===== config.mk =====
export PLATFORM = asap7
export DESIGN_NAME = branch_update_queue
export DESIGN_NICKNAME = d
export VERILOG_FILES = /design/src/rtl/branch_update_queue.sv
export SDC_FILE = /design/constraint.sdc
export NUM_CORES = 1
export LEC_CHECK = 0
export ABC_CLOCK_PERIOD_IN_PS = 550
export BUFFER_PORTS_ARGS = -buffer_cell BUFx4_ASAP7_75t_R
export CAP_MARGIN = 30
export CORE_MARGIN = 2.5
export CORE_UTILIZATION = 60
export CORNER = TC
export DETAILED_ROUTE_END_ITERATION = 16
export PLACE_DENSITY = 0.88
export REMOVE_ABC_BUFFERS = 1
export SYNTH_ARGS = -nofsm -noshare
export SYNTH_HDL_FRONTEND = slang
export SYNTH_SLANG_ARGS = --single-unit

===== constraint.sdc =====
# times in ps, capacitances in fF
create_clock -name Clk -period 550 [get_ports Clk]
set_clock_uncertainty 20 [all_clocks]
set_input_delay 110 -clock Clk [delete_from_list [all_inputs] [get_ports Clk]]
set_output_delay 110 -clock Clk [all_outputs]
set_load 2 [all_outputs]

===== src/rtl/branch_update_queue.sv =====
// In-order queue of predicted branches awaiting resolution. Each resolution
// produces a one-cycle predictor update write and, on a mispredict, a redirect.
module branch_update_queue #(
  parameter int unsigned DEPTH = 4
) (
  input  logic        Clk,
  input  logic        Reset,
  input  logic        i_fetch_valid,
  input  logic [31:0] i_fetch_pc,
  input  logic [30:0] i_pred,
  output logic        o_fetch_ready,
  output logic [4:0]  o_addrr,
  input  logic        i_res_valid,
  input  logic        i_res_taken,
  input  logic [29:0] i_res_target,
  output logic        o_WE,
  output logic [4:0]  o_addrw,
  output logic [29:0] o_wdata,
  output logic        o_next,
  output logic        o_redirect,
  output logic [31:0] o_redirect_pc,
  output logic        o_full,
  output logic        o_empty,
  output logic        o_underflow
);

  localparam int unsigned PW = $clog2(DEPTH);
  localparam int unsigned CW = $clog2(DEPTH + 1);

  logic [31:0]   pc_q  [DEPTH];
  logic          tkn_q [DEPTH];
  logic [29:0]   tgt_q [DEPTH];

  logic [PW-1:0] rd_ptr, rd_ptr_next;
  logic [PW-1:0] wr_ptr, wr_ptr_next;
  logic [CW-1:0] count, count_next;

  logic          push, pop, mispredict;
  logic [31:0]   head_pc;
  logic          head_taken;
  logic [29:0]   head_tgt;

  assign o_full        = (count == CW'(DEPTH));
  assign o_empty       = (count == '0);
  assign o_fetch_ready = !o_full && !o_WE && Reset;
  // The predictor derives its new counter state from the read port, so the
  // read index must follow the write index during an update cycle.
  assign o_addrr       = o_WE ? o_addrw : i_fetch_pc[6:2];

  assign push = i_fetch_valid && o_fetch_ready;
  assign pop  = i_res_valid && !o_empty;

  assign head_pc    = pc_q[rd_ptr];
  assign head_taken = tkn_q[rd_ptr];
  assign head_tgt   = tgt_q[rd_ptr];

  always_comb begin
    mispredict = 1'b0;
    if (pop) begin
      mispredict = (head_taken != i_res_taken) ||
                   (head_taken && i_res_taken && (head_tgt != i_res_target));
    end
  end

  // A mispredict flushes everything, including any push in the same cycle.
  always_comb begin
    rd_ptr_next = rd_ptr;
    wr_ptr_next = wr_ptr;
    count_next  = count;
    if (mispredict) begin
      rd_ptr_next = '0;
      wr_ptr_next = '0;
      count_next  = '0;
    end else begin
      if (push) wr_ptr_next = wr_ptr + PW'(1);
      if (pop)  rd_ptr_next = rd_ptr + PW'(1);
      case ({push, pop})
        2'b10:   count_next = count + CW'(1);
        2'b01:   count_next = count - CW'(1);
        default: count_next = count;
      endcase
    end
  end

  always_ff @(posedge Clk or negedge Reset) begin
    if (!Reset) begin
      rd_ptr <= '0;
      wr_ptr <= '0;
      count  <= '0;
    end else begin
      rd_ptr <= rd_ptr_next;
      wr_ptr <= wr_ptr_next;
      count  <= count_next;
    end
  end

  always_ff @(posedge Clk) begin
    if (push && !mispredict) begin
      pc_q[wr_ptr]  <= i_fetch_pc;
      tkn_q[wr_ptr] <= i_pred[0];
      tgt_q[wr_ptr] <= i_pred[30:1];
    end
  end

  always_ff @(posedge Clk or negedge Reset) begin
    if (!Reset) begin
      o_WE          <= 1'b0;
      o_addrw       <= '0;
      o_wdata       <= '0;
      o_next        <= 1'b0;
      o_redirect    <= 1'b0;
      o_redirect_pc <= '0;
      o_underflow   <= 1'b0;
    end else begin
      o_WE       <= pop;
      o_redirect <= mispredict;
      if (pop) begin
        o_addrw <= head_pc[6:2];
        o_next  <= i_res_taken;
        o_wdata <= i_res_taken ? i_res_target : head_tgt;
      end
      if (mispredict) begin
        o_redirect_pc <= i_res_taken ? {i_res_target, 2'b00} : head_pc + 32'd4;
      end
      if (i_res_valid && o_empty) begin
        o_underflow <= 1'b1;
      end
    end
  end

endmodule


==> results.rst, run 1 <==
.. list-table::
   :header-rows: 1

   * - Metric
     - Value
   * - Die boundary width
     - 25.4 um
   * - Min Tclk post-route
     - about 550 ps
   * - Dominant cell by count in the synthesized netlist
     - AO21x1_ASAP7_75t_R
   * - Total of max-cap violations
     - 0
   * - Area of all placed cells without fillers
     - about 280 sq um
   * - Post-route total power
     - about 4.0 mW
   * - Mapped Cells
     - 2094
   * - CTS tree
     - done
   * - Number of sinks driven by the clock tree
     - 330
   * - Number of H-tree branching levels
     - 2
   * - Global Route Usage Sum
     - 0.113
   * - Die Span Y
     - 25.4 um
   * - Peak ir drop on the vdd network
     - about 0.0054 V
   * - Async set or reset register ratio after synthesis
     - 0.236
   * - Worst setup SP type
     - flip-flop
   * - Worst-skew pair later-pin latency
     - ~100 ps
   * - Overflow left after global routing
     - 0
   * - Total of flip-flops plus latches after synthesis
     - 330
   * - Avg Synthesized Cell Area
     - roughly 0.12 sq um
   * - Upper clock frequency limit
     - about 1.8 GHz
   * - Worst Setup Path Type
     - reg -> reg
   * - DR DRC count
     - 0
   * - Via count of the routed design
     - a little under 20000
   * - Leading post-synthesis cells by cell area
     - DFFHQNx1_ASAP7_75t_R, AO21x1_ASAP7_75t_R, DFFASRHQNx1_ASAP7_75t_R, AND3x1_ASAP7_75t_R, INVx1_ASAP7_75t_R
   * - Main synth FF type
     - DFFHQNx1_ASAP7_75t_R
   * - Slew @ Worst Pin
     - just under 200 ps
   * - Routed len/inst
     - 2.58 um
   * - Element type at the critical path end
     - flip-flop
   * - Number of global-route vias before repair
     - between 15000 and 20000
   * - Lkg Pwr
     - 237 nW
   * - Clock-pin slew of the registers on the worst-case setup and hold paths
     - around 16 ps
   * - Final weighted congestion of routability-driven global placement
     - 0.593
   * - Sum of net half-perimeters after detailed placement
     - between 4000 and 5000 um
   * - Maximum number of pins on one net before global-route repair
     - approximately 110
   * - Count of warnings emitted by yosys
     - 1
   * - Count of unique library cells instantiated by Yosys
     - 35
   * - Iteration-0 DRC count of the detailed router
     - around 560
   * - Placed cell areas
     - 270 sq um
   * - # diodes
     - 0
   * - Post-route M2 wirelength
     - 1940 um
   * - Net count of the finished layout
     - between 2000 and 2500
   * - Pwr/cell area
     - ~14000 nW/um^2
   * - I/O pin count
     - roughly 180
   * - Netlist Area Pre-Place
     - between 200 and 300 sq um
   * - M3 layer wire length in the routed design
     - about 3000 um
   * - Syn-to-layout area delta
     - 12.5%
   * - Top cells by instance count after synthesis
     - AO21x1_ASAP7_75t_R, INVx1_ASAP7_75t_R, AND3x1_ASAP7_75t_R, DFFHQNx1_ASAP7_75t_R, BUFx2_ASAP7_75t_R
   * - Library cell with the largest summed area after synthesis
     - DFFHQNx1_ASAP7_75t_R
   * - Vias/cell
     - between 7 and 8
   * - Wire length on M4
     - around 1100 um
   * - Post-detailed-route count of antenna-violating nets
     - 0
   * - Full die area
     - between 600 and 700 sq um
   * - Data required time of the critical path
     - just over 600 ps
   * - Max Root-Sink Buffers
     - 3
   * - Area fraction of the dominant cell type after synthesis
     - 0.294
   * - Ratio of cells with drive above 1 in the final layout
     - 0.254
   * - Status
     - complete, no violations
   * - Final Hold Viols
     - 0
   * - Arrival time reported for the critical path endpoint
     - between 600 and 700 ps
   * - First-pass GRT wire length
     - around 9500 um
   * - Crit Path Max Fanout
     - 44
   * - Routed WL
     - around 6400 um
   * - Share of the clock period used by the worst path after layout
     - 0.993
   * - Number of endpoints failing setup at the final stage
     - 0
   * - Share of the yosys chip area belonging to registers
     - 0.412
   * - Number of max-slew violations in the final report
     - 0
   * - Clock root cell
     - BUFx4_ASAP7_75t_R
   * - CTS Buf Count
     - 40
   * - IO buf count
     - 176
   * - Hold crit path type
     - in -> async
   * - Worst slew margin relative to its limit
     - 0.395
   * - RSZ-0062 raised after global routing
     - no
   * - TritonRoute pass-1 iters
     - 4
   * - Initial core utilization
     - 0.615
   * - Standard-cell row count
     - 74
   * - Core ar.
     - 407 sq um
-- critical path, cell delays in order, from the launching register on --
cell and delay (ps):
DFFASRHQNx1_ASAP7_75t_R 69, BUFx6f_ASAP7_75t_R 28, BUFx6f_ASAP7_75t_R 25, AND2x2_ASAP7_75t_R 38, AO21x1_ASAP7_75t_R 31, AO22x1_ASAP7_75t_R 31, AO21x1_ASAP7_75t_R 20, OR4x1_ASAP7_75t_R 42
OR4x1_ASAP7_75t_R 42, OAI21x1_ASAP7_75t_R 27, BUFx6f_ASAP7_75t_R 31, BUFx10_ASAP7_75t_R 33, AND3x1_ASAP7_75t_R 34, AO21x1_ASAP7_75t_R 18
-- per-layer routing --
metal,GRT usage,share of wire,vias to the layer above
M6,0,0.00016,0
M4,0.0441,0.18,238
M3,0.223,0.47,1742
M1,-,-,7247
M7,0,0,-
M2,0.251,0.30,10300
M5,0.0361,0.051,2
-- cell families (layout without fill, tap and decap cells) --
family                 after synthesis  in the layout  synth area share
XOR/XNOR                            24             24            0.0154
buffers and inverters              508            655             0.107
flip-flops                         330            330             0.412
AND/OR/NAND/NOR                    607            607             0.216
AO/OA/AOI/OAI                      624            624             0.249
other                                1             78          0.000175
-- power by group --
part	total, mW	switching [mW]	leakage (nW)	internal (mW)
registers	1.44	0.165	71.0	1.27
clock network	0.606	0.259	13.7	0.348
logic	1.97	0.987	152	0.985
-- final cells by class --
type                            count  area [sq um]
Multi-Input combinational cell   1255           120
Fill cell                        2007           125
Sequential cell                   330           103
Tie cell                           78          3.41
Clock inverter                      2         0.146
Timing Repair Buffer              229          24.6
Clock buffer                       72          10.4
Inverter                          352          15.4
Tap cell                          148          4.32
-- layout by cell type, fill, tap and decap left out, drive strengths merged --
| master | count |
|---|---|
| NAND3 | 1 |
| OA22 | 12 |
| AO21 | 383 |
| NOR3 | 7 |
| AO221 | 5 |
| OA211 | 87 |
| DFFASRHQN | 78 |
| AO22 | 3 |
| OA222 | 1 |
| OA21 | 64 |
| AOI21 | 24 |
| NAND2 | 132 |
| AND3 | 283 |
| INV | 354 |
| DFFHQN | 252 |
| AO211 | 4 |
| OR5 | 7 |
| TIEHI | 78 |
| AND2 | 58 |
| AOI211 | 8 |
| OAI21 | 15 |
| OAI22 | 4 |
| AND4 | 6 |
| XOR2 | 10 |
| AND5 | 1 |
| BUF | 301 |
| OR2 | 33 |
| OR3 | 19 |
| AOI22 | 3 |
| AO32 | 11 |
| NOR2 | 54 |
| OR4 | 6 |
| XNOR2 | 14 |
-- stage by stage --
stage | setup WS, ps | util | hold WS [ps] | TNS, ps | std cells
3_5_place_dp | 19.9 | 0.665 | 37.0 | 0 | 2389
5_1_grt | 1.99 | 0.692 | 7.89 | 0 | 2466
4_1_cts | 9.63 | 0.691 | 16.3 | 0 | 2463
3_3_place_gp | 25.7 | 0.665 | 37.1 | 0 | 2389
6_report | 3.93 | 0.692 | 13.6 | 0 | 2466
2_1_floorplan | -1960 | - | 34.8 | -579016 | 2015
-- sequential cells by signal, indices dropped and copies added (netlist names) --
| signal | cells |
|---|---|
| o_wdata | 30 |
| o_redirect | 1 |
| o_WE | 1 |
| rd_ptr | 2 |
| wr_ptr | 2 |
| tgt_q | 120 |
| tkn_q | 4 |
| o_redirect_pc | 32 |
| o_next | 1 |
| count | 3 |
| o_addrw | 5 |
| pc_q | 128 |
| o_underflow | 1 |
-- what timing repair did --
action / in CTS / in global routing
gates resized for setup: 0 / 5
setup endpoints to repair: 0 / 47
setup buffers: 0 / 2
hold buffers: 0 / 0
-- final timing paths --
| kind | from | endpoint | slack [ps] | cells after the start |
|---|---|---|---|---|
| max in group asynchronous | Reset | o_wdata[13]$_DFFE_PN0P_ | 429 | 2 |
| worst max-delay path | rd_ptr[1]$_DFFE_PN0P_ | pc_q[3][13]$_DFFE_PP_ | 4 | 13 |
| worst min register to register | o_wdata[22]$_DFFE_PN0P_ | o_wdata[22]$_DFFE_PN0P_ | 37 | 1 |
| worst max register to register | rd_ptr[1]$_DFFE_PN0P_ | pc_q[3][13]$_DFFE_PP_ | 4 | 13 |
| min in group Clk | i_res_valid | o_underflow$_DFFE_PN0P_ | 19 | 2 |
| worst min-delay path | Reset | o_redirect_pc[4]$_DFFE_PN0P_ | 14 | 2 |
No activity file was read; power rests on OpenSTA's default activity.
==> run 2: changes to the inputs <==
CORE_UTILIZATION = 50   (was 60)
GPL_TIMING_DRIVEN = 0   (was not set)
PLACE_DENSITY = 0.77   (was 0.88)
==> run 2 against run 1 <==
The run now ends with setup timing unresolved. Setup slack worse by 37 ps. Routed wire length rose by 16%. Count of clock-buffer cells in the layout shrank 43. Hold slack gained 15 ps. Non-clock buffer count is 151 higher. Critical path type unchanged. Core utilization decreased by 6.1 points. Largest power group unchanged. Via count rose by 5.9%. Largest cell class unchanged.
==> results.rst, run 2 (synthesized netlist as in run 1, its figures left out) <==
.. list-table::
   :header-rows: 1

   * - Metric
     - Value
   * - Worst slew margin relative to its limit
     - 0.157 (-0.238)
   * - Clock-pin slew of the registers on the worst-case setup and hold paths
     - 18 ps (+2 ps)
   * - Die boundary width
     - 27.4 um (+7.7%)
   * - Ratio of cells with drive above 1 in the final layout
     - 0.294 (+0.0400)
   * - Number of H-tree branching levels
     - 1 (-1)
   * - Register bank with the most flops
     - pc_q
   * - Slew @ Worst Pin
     - 270 ps (+76.2 ps)
   * - Total of max-cap violations
     - 0 (unchanged)
   * - Final Hold Viols
     - 0 (unchanged)
   * - Cell at the slowest stage of the critical path
     - DFFASRHQNx1_ASAP7_75t_R
   * - Wire length on M4
     - 1190 um (+6.6%)
   * - Max Root-Sink Buffers
     - 3 (unchanged)
   * - Number of max-slew violations in the final report
     - 0 (unchanged)
   * - Violated checks
     - setup timing
   * - Maximum number of pins on one net before global-route repair
     - 80 (-25%)
   * - Syn-to-layout area delta
     - 24.6%
   * - Overflow left after global routing
     - 0 (unchanged)
   * - IO buf count
     - 176 (unchanged)
   * - Core Util, Final
     - 0.632 (-0.0608)
   * - Registers with the most flip-flops
     - pc_q: 128 flops, tgt_q: 120 flops, o_redirect_pc: 32 flops
   * - Worst-skew pair later-pin latency
     - 93 ps (-10 ps)
   * - Pwr/cell area
     - 14100 nW/um^2 (-1.1%)
   * - Net count of the finished layout
     - 2516 (+5.5%)
   * - Worst setup SP type
     - flip-flop
   * - Standard-cell row count
     - 82 (+11%)
   * - Die Span Y
     - 27.4 um (+7.7%)
   * - Commonest cells after routing, fill and taps aside
     - AO21x1_ASAP7_75t_R, INVx1_ASAP7_75t_R, AND3x1_ASAP7_75t_R
   * - Post-route M2 wirelength
     - 2300 um (+19%)
   * - CP peak stage delay
     - 65 ps (-3 ps)
   * - Min Tclk post-route
     - 583 ps (+36.9 ps)
   * - Element type at the critical path end
     - flip-flop
   * - Number of global-route vias before repair
     - 17800 (+1.7%)
   * - Number of flip-flops under the largest register name
     - 128 (unchanged)
   * - # diodes
     - 0 (unchanged)
   * - Via count of the routed design
     - 20700 (+5.9%)
   * - First-pass GRT wire length
     - 10300 um (+8.8%)
   * - Share of the clock period used by the worst path after layout
     - 1.06 (+0.0670)
   * - Number of endpoints failing setup at the final stage
     - 279 (+279)
   * - Cell repeated most along the worst path
     - BUFx12f_ASAP7_75t_R
   * - Worst Setup Path Type
     - reg -> reg
   * - TritonRoute pass-1 iters
     - 4 (unchanged)
   * - Final weighted congestion of routability-driven global placement
     - 0.549 (-7.3%)
   * - RSZ-0062 raised after global routing
     - yes
   * - Initial core utilization
     - 0.507 (-0.108)
   * - Sum of net half-perimeters after detailed placement
     - 4710 um (+10%)
   * - DR DRC count
     - 0 (unchanged)
   * - Status
     - complete, but fails checks
   * - Clock root cell
     - BUFx8_ASAP7_75t_R
   * - Post-place setup slack
     - -293 ps (-313 ps)
   * - Data required time of the critical path
     - 608 ps (-8 ps)
   * - Hold crit path type
     - in -> async
   * - Peak ir drop on the vdd network
     - 0.00452 V (-16%)
   * - Routed WL
     - 7390 um (+16%)
   * - Count of fill cells added during filler insertion
     - 2260 (+13%)
   * - I/O pin count
     - 177 (unchanged)
   * - Ordered list of cells on the worst path
     - BUFx6f, BUFx12f, BUFx10, AND2x4, AO21x1, AO32x1, OR4x1, OR5x1, OR4x1, OAI21x1, BUFx3, BUFx6f, BUFx12f, BUFx12f, BUFx12f, BUFx12f, AND3x1, AO21x1
   * - Post-route total power
     - 4.40 mW (+9.6%)
   * - M3 layer wire length in the routed design
     - 3550 um (+19%)
   * - Full die area
     - 749 sq um (+16%)
   * - Lkg Pwr
     - 305 nW (+29%)
   * - Routed len/inst
     - 2.85 um (+10%)
   * - Core ar.
     - 494 sq um (+21%)
   * - Worst hold slack
     - 28.8 ps (+15.2 ps)
   * - Most common library cell in the layout ignoring fill and taps
     - AO21x1_ASAP7_75t_R
   * - Iteration-0 DRC count of the detailed router
     - 629 (+12%)
   * - Upper clock frequency limit
     - 1.72 GHz (-6.3%)
   * - CTS Buf Count
     - 19 (-53%)
   * - Global Route Usage Sum
     - 0.107 (-0.00591)
   * - Number of sinks driven by the clock tree
     - 330 (unchanged)
   * - Arrival time reported for the critical path endpoint
     - 641 ps (+29 ps)
   * - Crit Path Max Fanout
     - 17 (-61%)
   * - Slack of the critical path
     - -32.9 ps (-36.9 ps)
   * - Vias/cell
     - 7.97 (+0.62%)
   * - CTS tree
     - done
   * - Post-detailed-route count of antenna-violating nets
     - 0 (unchanged)
==> run 2: cell types whose count changed in the layout (fill, tap and decap cells not counted), moves of 4 or more <==
cell / delta
NAND2x1_ASAP7_75t_R: -4
BUFx8_ASAP7_75t_R: -39
BUFx10_ASAP7_75t_R: +5
NAND2x2_ASAP7_75t_R: +4
AND2x4_ASAP7_75t_R: +5
AND2x2_ASAP7_75t_R: -5
BUFx2_ASAP7_75t_R: -12
BUFx16f_ASAP7_75t_R: +19
BUFx12f_ASAP7_75t_R: +79
BUFx3_ASAP7_75t_R: +17
BUFx6f_ASAP7_75t_R: +37
==> run 2: layer usage <==
| layer | track usage | up-vias | share of wire |
|---|---|---|---|
| M6 | 0 | 0 | 0 |
| M4 | 0.0394 | 217 | 0.16 |
| M2 | 0.237 | 11200 | 0.31 |
| M7 | 0 | - | 0 |
| M5 | 0.0321 | 2 | 0.046 |
| M1 | - | 7492 | - |
| M3 | 0.215 | 1772 | 0.48 |
==> run 2: timing repair <==
action,4_1_cts,5_1_grt
hold buffers,0,0
setup endpoints to repair,292,280
pin swaps,15,49
gates resized for setup,110,133
gates cloned,21,25
setup buffers,57,35
==> run 2: final timing paths <==
kind	from	endpoint	slack, ps	cells after the start
min in group Clk	i_res_valid	o_underflow$_DFFE_PN0P_	30	2
max in group asynchronous	Reset	o_redirect_pc[14]$_DFFE_PN0P_	411	1
hold / removal	Reset	o_addrw[2]$_DFFE_PN0P_	29	1
hold reg to reg	o_wdata[2]$_DFFE_PN0P_	o_wdata[2]$_DFFE_PN0P_	37	1
setup / recovery	rd_ptr[1]$_DFFE_PN0P_	pc_q[1][25]$_DFFE_PP_	-33	18
setup reg to reg	rd_ptr[1]$_DFFE_PN0P_	pc_q[1][25]$_DFFE_PP_	-33	18
==> run 2: power breakdown <==
| group | internal [mW] | total, mW | leakage (nW) | switching, mW |
|---|---|---|---|---|
| combinational | 1.32 | 2.43 | 223 | 1.11 |
| sequential | 1.27 | 1.44 | 71.0 | 0.166 |
| clock | 0.269 | 0.529 | 11.4 | 0.260 |
| total | 2.86 | 4.40 | 305 | 1.54 |
==> run 2: area by class of cell <==
type / count / area, sq um / area share
repair inverters: 2 / 0.233 / 0.000748
clock buffers: 29 / 7.01 / 0.0225
flip-flops and latches: 330 / 103 / 0.330
repair buffers: 380 / 55.7 / 0.178
multi-input cells: 1255 / 121 / 0.388
well taps: 164 / 4.78 / 0.0153
inverters: 352 / 15.9 / 0.0509
clock inverters: 5 / 0.787 / 0.00252
tie cells: 78 / 3.41 / 0.0109
==> run 2: metrics by stage <==
stage	TNS, ps	area [sq um]	std cells
detailed placement	-65388	278	2429
floorplan	-579016	242	2015
finish	-4521	312	2595
global route	-5203	312	2595
global placement	-818615	265	2355
CTS	-612	300	2539
==> run 2: critical path: cells and delay by family (launching register included) <==
kind	cells	cell delay, ps
buffers and inverters	9	185
and+or+nand+nor	5	176
AOI/OAI and AO/OA	4	104
DFF	1	65
==> run 3: changes to the inputs <==
PLACE_DENSITY = 0.67   (was 0.77)
==> run 3 against run 2 <==
The flow still finishes with violations (setup timing). Core utilization shrank 0.97 points. Clock power grew 5.1%. Non-clock buffer count shrank 16. First-iteration DRC count shrank 29%. Maximum frequency grew 2.7%. Critical path depth grew 1.
==> results.rst, run 3 (synthesized netlist as in run 1, its figures left out) <==
.. list-table::
   :header-rows: 1

   * - Metric
     - Value
   * - Post-route total power
     - 4.33 mW (-1.7%)
   * - Maximum number of pins on one net before global-route repair
     - 80 (unchanged)
   * - Syn-to-layout area delta
     - 22.7%
   * - Number of max-slew violations in the final report
     - 0 (unchanged)
   * - Sum of net half-perimeters after detailed placement
     - 4720 um (about the same)
   * - Vias/cell
     - 7.74 (-2.9%)
   * - TritonRoute pass-1 iters
     - 4 (unchanged)
   * - Final std cells w/o fill
     - 2579 (-0.62%)
   * - Post-route M2 wirelength
     - 2530 um (+10%)
   * - # diodes
     - 0 (unchanged)
   * - Commonest cells after routing, fill and taps aside
     - AO21x1_ASAP7_75t_R, INVx1_ASAP7_75t_R, AND3x1_ASAP7_75t_R
   * - Violated checks
     - setup timing
   * - Standard-cell row count
     - 82 (unchanged)
   * - Register bank with the most flops
     - pc_q
   * - Wire length on M4
     - 906 um (-24%)
   * - Reg-to-reg slack, setup
     - -17 ps (+16 ps)
   * - Most common library cell in the layout ignoring fill and taps
     - AO21x1_ASAP7_75t_R
   * - Hold crit path type
     - in -> async
   * - Crit path buffers/inverters
     - 10 (+1)
   * - Die Span Y
     - 27.4 um (unchanged)
   * - Number of endpoints failing setup at the final stage
     - 171 (-39%)
   * - Routed len/inst
     - 2.75 um (-3.3%)
   * - Data required time of the critical path
     - 613 ps (+5 ps)
   * - Critical register-to-register path endpoint
     - pc_q[1][0]$_DFFE_PP_
   * - Element type at the critical path end
     - flip-flop
   * - M3 layer wire length in the routed design
     - 3310 um (-6.8%)
   * - Core Util, Final
     - 0.622 (-0.00971)
   * - Upper clock frequency limit
     - 1.76 GHz (+2.7%)
   * - Top Metal Used
     - M5
   * - Clock power share
     - 0.128 (+0.008)
   * - Worst slew margin relative to its limit
     - 0.138 (-0.0193)
   * - Setup TNS
     - -1556 ps (+2966 ps)
   * - Ratio of cells with drive above 1 in the final layout
     - 0.291 (-0.00261)
   * - P_sw
     - 1.50 mW (-2.4%)
   * - Die boundary width
     - 27.4 um (unchanged)
   * - DR DRC count
     - 0 (unchanged)
   * - Placed insts
     - 2430 (+0.041%)
   * - Post-detailed-route count of antenna-violating nets
     - 0 (unchanged)
   * - CTS Buf Count
     - 19 (unchanged)
   * - Arrival time reported for the critical path endpoint
     - 630 ps (-10 ps)
   * - Number of sinks driven by the clock tree
     - 330 (unchanged)
   * - Share of power burned in combinational logic
     - 0.540 (-0.013)
   * - CP peak stage delay
     - 67 ps (+2 ps)
   * - Final weighted congestion of routability-driven global placement
     - 0.547 (-0.46%)
   * - CTS Hold Buffers Added
     - 0 (unchanged)
   * - Worst-skew pair later-pin latency
     - 92 ps (about the same)
   * - IO buf count
     - 176 (unchanged)
   * - Flop pwr share
     - 0.332 (+0.005)
   * - First-pass GRT wire length
     - 10200 um (-1.5%)
   * - Iteration-0 DRC count of the detailed router
     - 444 (-29%)
   * - Worst setup SP type
     - flip-flop
   * - Cell repeated most along the worst path
     - BUFx12f_ASAP7_75t_R
   * - Peak ir drop on the vdd network
     - 0.00495 V (+9.6%)
   * - Number of H-tree branching levels
     - 1 (unchanged)
   * - Status
     - complete, but fails checks
   * - Max Root-Sink Buffers
     - 3 (unchanged)
   * - Overflow left after global routing
     - 0 (unchanged)
   * - I/O pin count
     - 177 (unchanged)
   * - Lkg Pwr
     - 294 nW (-3.6%)
   * - Crit Path Max Fanout
     - 14 (-3)
   * - CP top delay family
     - buffers and inverters
   * - Cell at the slowest stage of the critical path
     - DFFASRHQNx1_ASAP7_75t_R
   * - Initial core utilization
     - 0.507 (unchanged)
   * - Total of max-cap violations
     - 0 (unchanged)
   * - Number of flip-flops under the largest register name
     - 128 (unchanged)
   * - Share of the clock period used by the worst path after layout
     - 1.03 (-0.0283)
   * - CTS tree
     - done
   * - Pwr/cell area
     - 14100 nW/um^2 (-0.15%)
   * - Routed WL
     - 7100 um (-3.9%)
   * - Register-to-Register Path Depth
     - 19 (+1)
   * - Full die area
     - 749 sq um (unchanged)
   * - Number of global-route vias before repair
     - 17600 (-1.4%)
   * - RR Startpoint
     - rd_ptr[1]$_DFFE_PN0P_
   * - Via count of the routed design
     - 20000 (-3.5%)
   * - Slew @ Worst Pin
     - 276 ps (+6.16 ps)
   * - Final Hold Viols
     - 0 (unchanged)
   * - Internal power of the cells
     - 2.83 mW (-1.3%)
   * - Clock-pin slew of the registers on the worst-case setup and hold paths
     - 20 ps (+2 ps)
   * - Global Route Usage Sum
     - 0.106 (-0.00119)
   * - Slack of the critical path
     - -17.4 ps (+15.6 ps)
   * - Registers with the most flip-flops
     - pc_q: 128 flops, tgt_q: 120 flops, o_redirect_pc: 32 flops
   * - Switching power share of the total
     - 0.346 (-0.00262)
   * - Count of fill cells added during filler insertion
     - 2605 (+15%)
   * - RSZ-0062 raised after global routing
     - yes
   * - Net count of the finished layout
     - 2500 (-0.64%)
   * - Core ar.
     - 494 sq um (unchanged)
   * - Clock root cell
     - BUFx8_ASAP7_75t_R
   * - Ordered list of cells on the worst path
     - BUFx6f, BUFx12f, BUFx12f, BUFx3, NAND2x1, OA211x2, NOR2x1, AO22x1, OR5x1, OR4x1, OAI21x1, BUFx6f, BUFx12f, BUFx12f, NAND2x2, BUFx12f, BUFx12f, BUFx12f, AO21x1
   * - Min Tclk post-route
     - 567 ps (-15.6 ps)
   * - Worst Setup Path Type
     - reg -> reg
## run 3: cell count changes in the layout (fill, tap and decap cells not counted), sizes merged
cell     delta
BUF        -16
NAND2       +1
CKINVDC     -1
## run 3: per-layer routing
metal	vias to the layer above	GRT usage
M7	-	0
M6	0	0
M5	0	0.0340
M4	166	0.0321
M3	1383	0.209
M2	11000	0.242
M1	7461	-
## run 3: what timing repair did
action | CTS | global route
gates cloned | 10 | 15
pin swaps | 17 | 49
endpoints found under the setup margin | 292 | 260
resized for setup | 87 | 88
setup buffers | 62 | 37
## run 3: power groups by stage
| stage | logic [mW] | clock network, mW | registers [mW] |
|---|---|---|---|
| global placement | 1.71 | 0 | 1.52 |
| global route | 2.43 | 0.577 | 1.45 |
| CTS | 2.24 | 0.557 | 1.44 |
| floorplan | 1.41 | 0 | 1.48 |
| finish | 2.34 | 0.556 | 1.44 |
| detailed placement | 2.04 | 0 | 1.47 |
## run 3: cell type report
type | instances | area, sq um | area share
clock inverters | 5 | 0.481 | 0.00157
tie cells | 78 | 3.41 | 0.0111
repair inverters | 1 | 0.0875 | 0.000285
well taps | 164 | 4.78 | 0.0156
inverters | 352 | 16.0 | 0.0520
flip-flops and latches | 330 | 103 | 0.336
clock buffers | 29 | 7.63 | 0.0248
repair buffers | 364 | 50.5 | 0.164
multi-input cells | 1256 | 121 | 0.395
## run 3: through the flow
stage / cell area (sq um) / hold slack [ps] / setup WS (ps)
after floorplan: 242 / 34.8 / -1960
after global placement: 265 / 37.1 / -2848
after detailed placement: 279 / 37.6 / -264
after CTS: 299 / 29.2 / -12.9
after global routing: 307 / 24.1 / -24.5
final: 307 / 26.7 / -17.4
## run 3: how the worst max path moves through the flow
stage	from	cells past startpoint	slack, ps	to
after floorplan	rd_ptr[1]$_DFFE_PN0P_	9	-1960	o_redirect_pc[27]$_DFFE_PN0P_
final	rd_ptr[1]$_DFFE_PN0P_	19	-17	pc_q[1][0]$_DFFE_PP_
after CTS	rd_ptr[1]$_DFFE_PN0P_	19	-13	pc_q[1][25]$_DFFE_PP_
after global placement	rd_ptr[1]$_DFFE_PN0P_	9	-2848	o_redirect_pc[31]$_DFFE_PN0P_
after detailed placement	rd_ptr[0]$_DFFE_PN0P_	15	-264	o_redirect_pc[27]$_DFFE_PN0P_
after global routing	rd_ptr[1]$_DFFE_PN0P_	19	-25	pc_q[1][0]$_DFFE_PP_
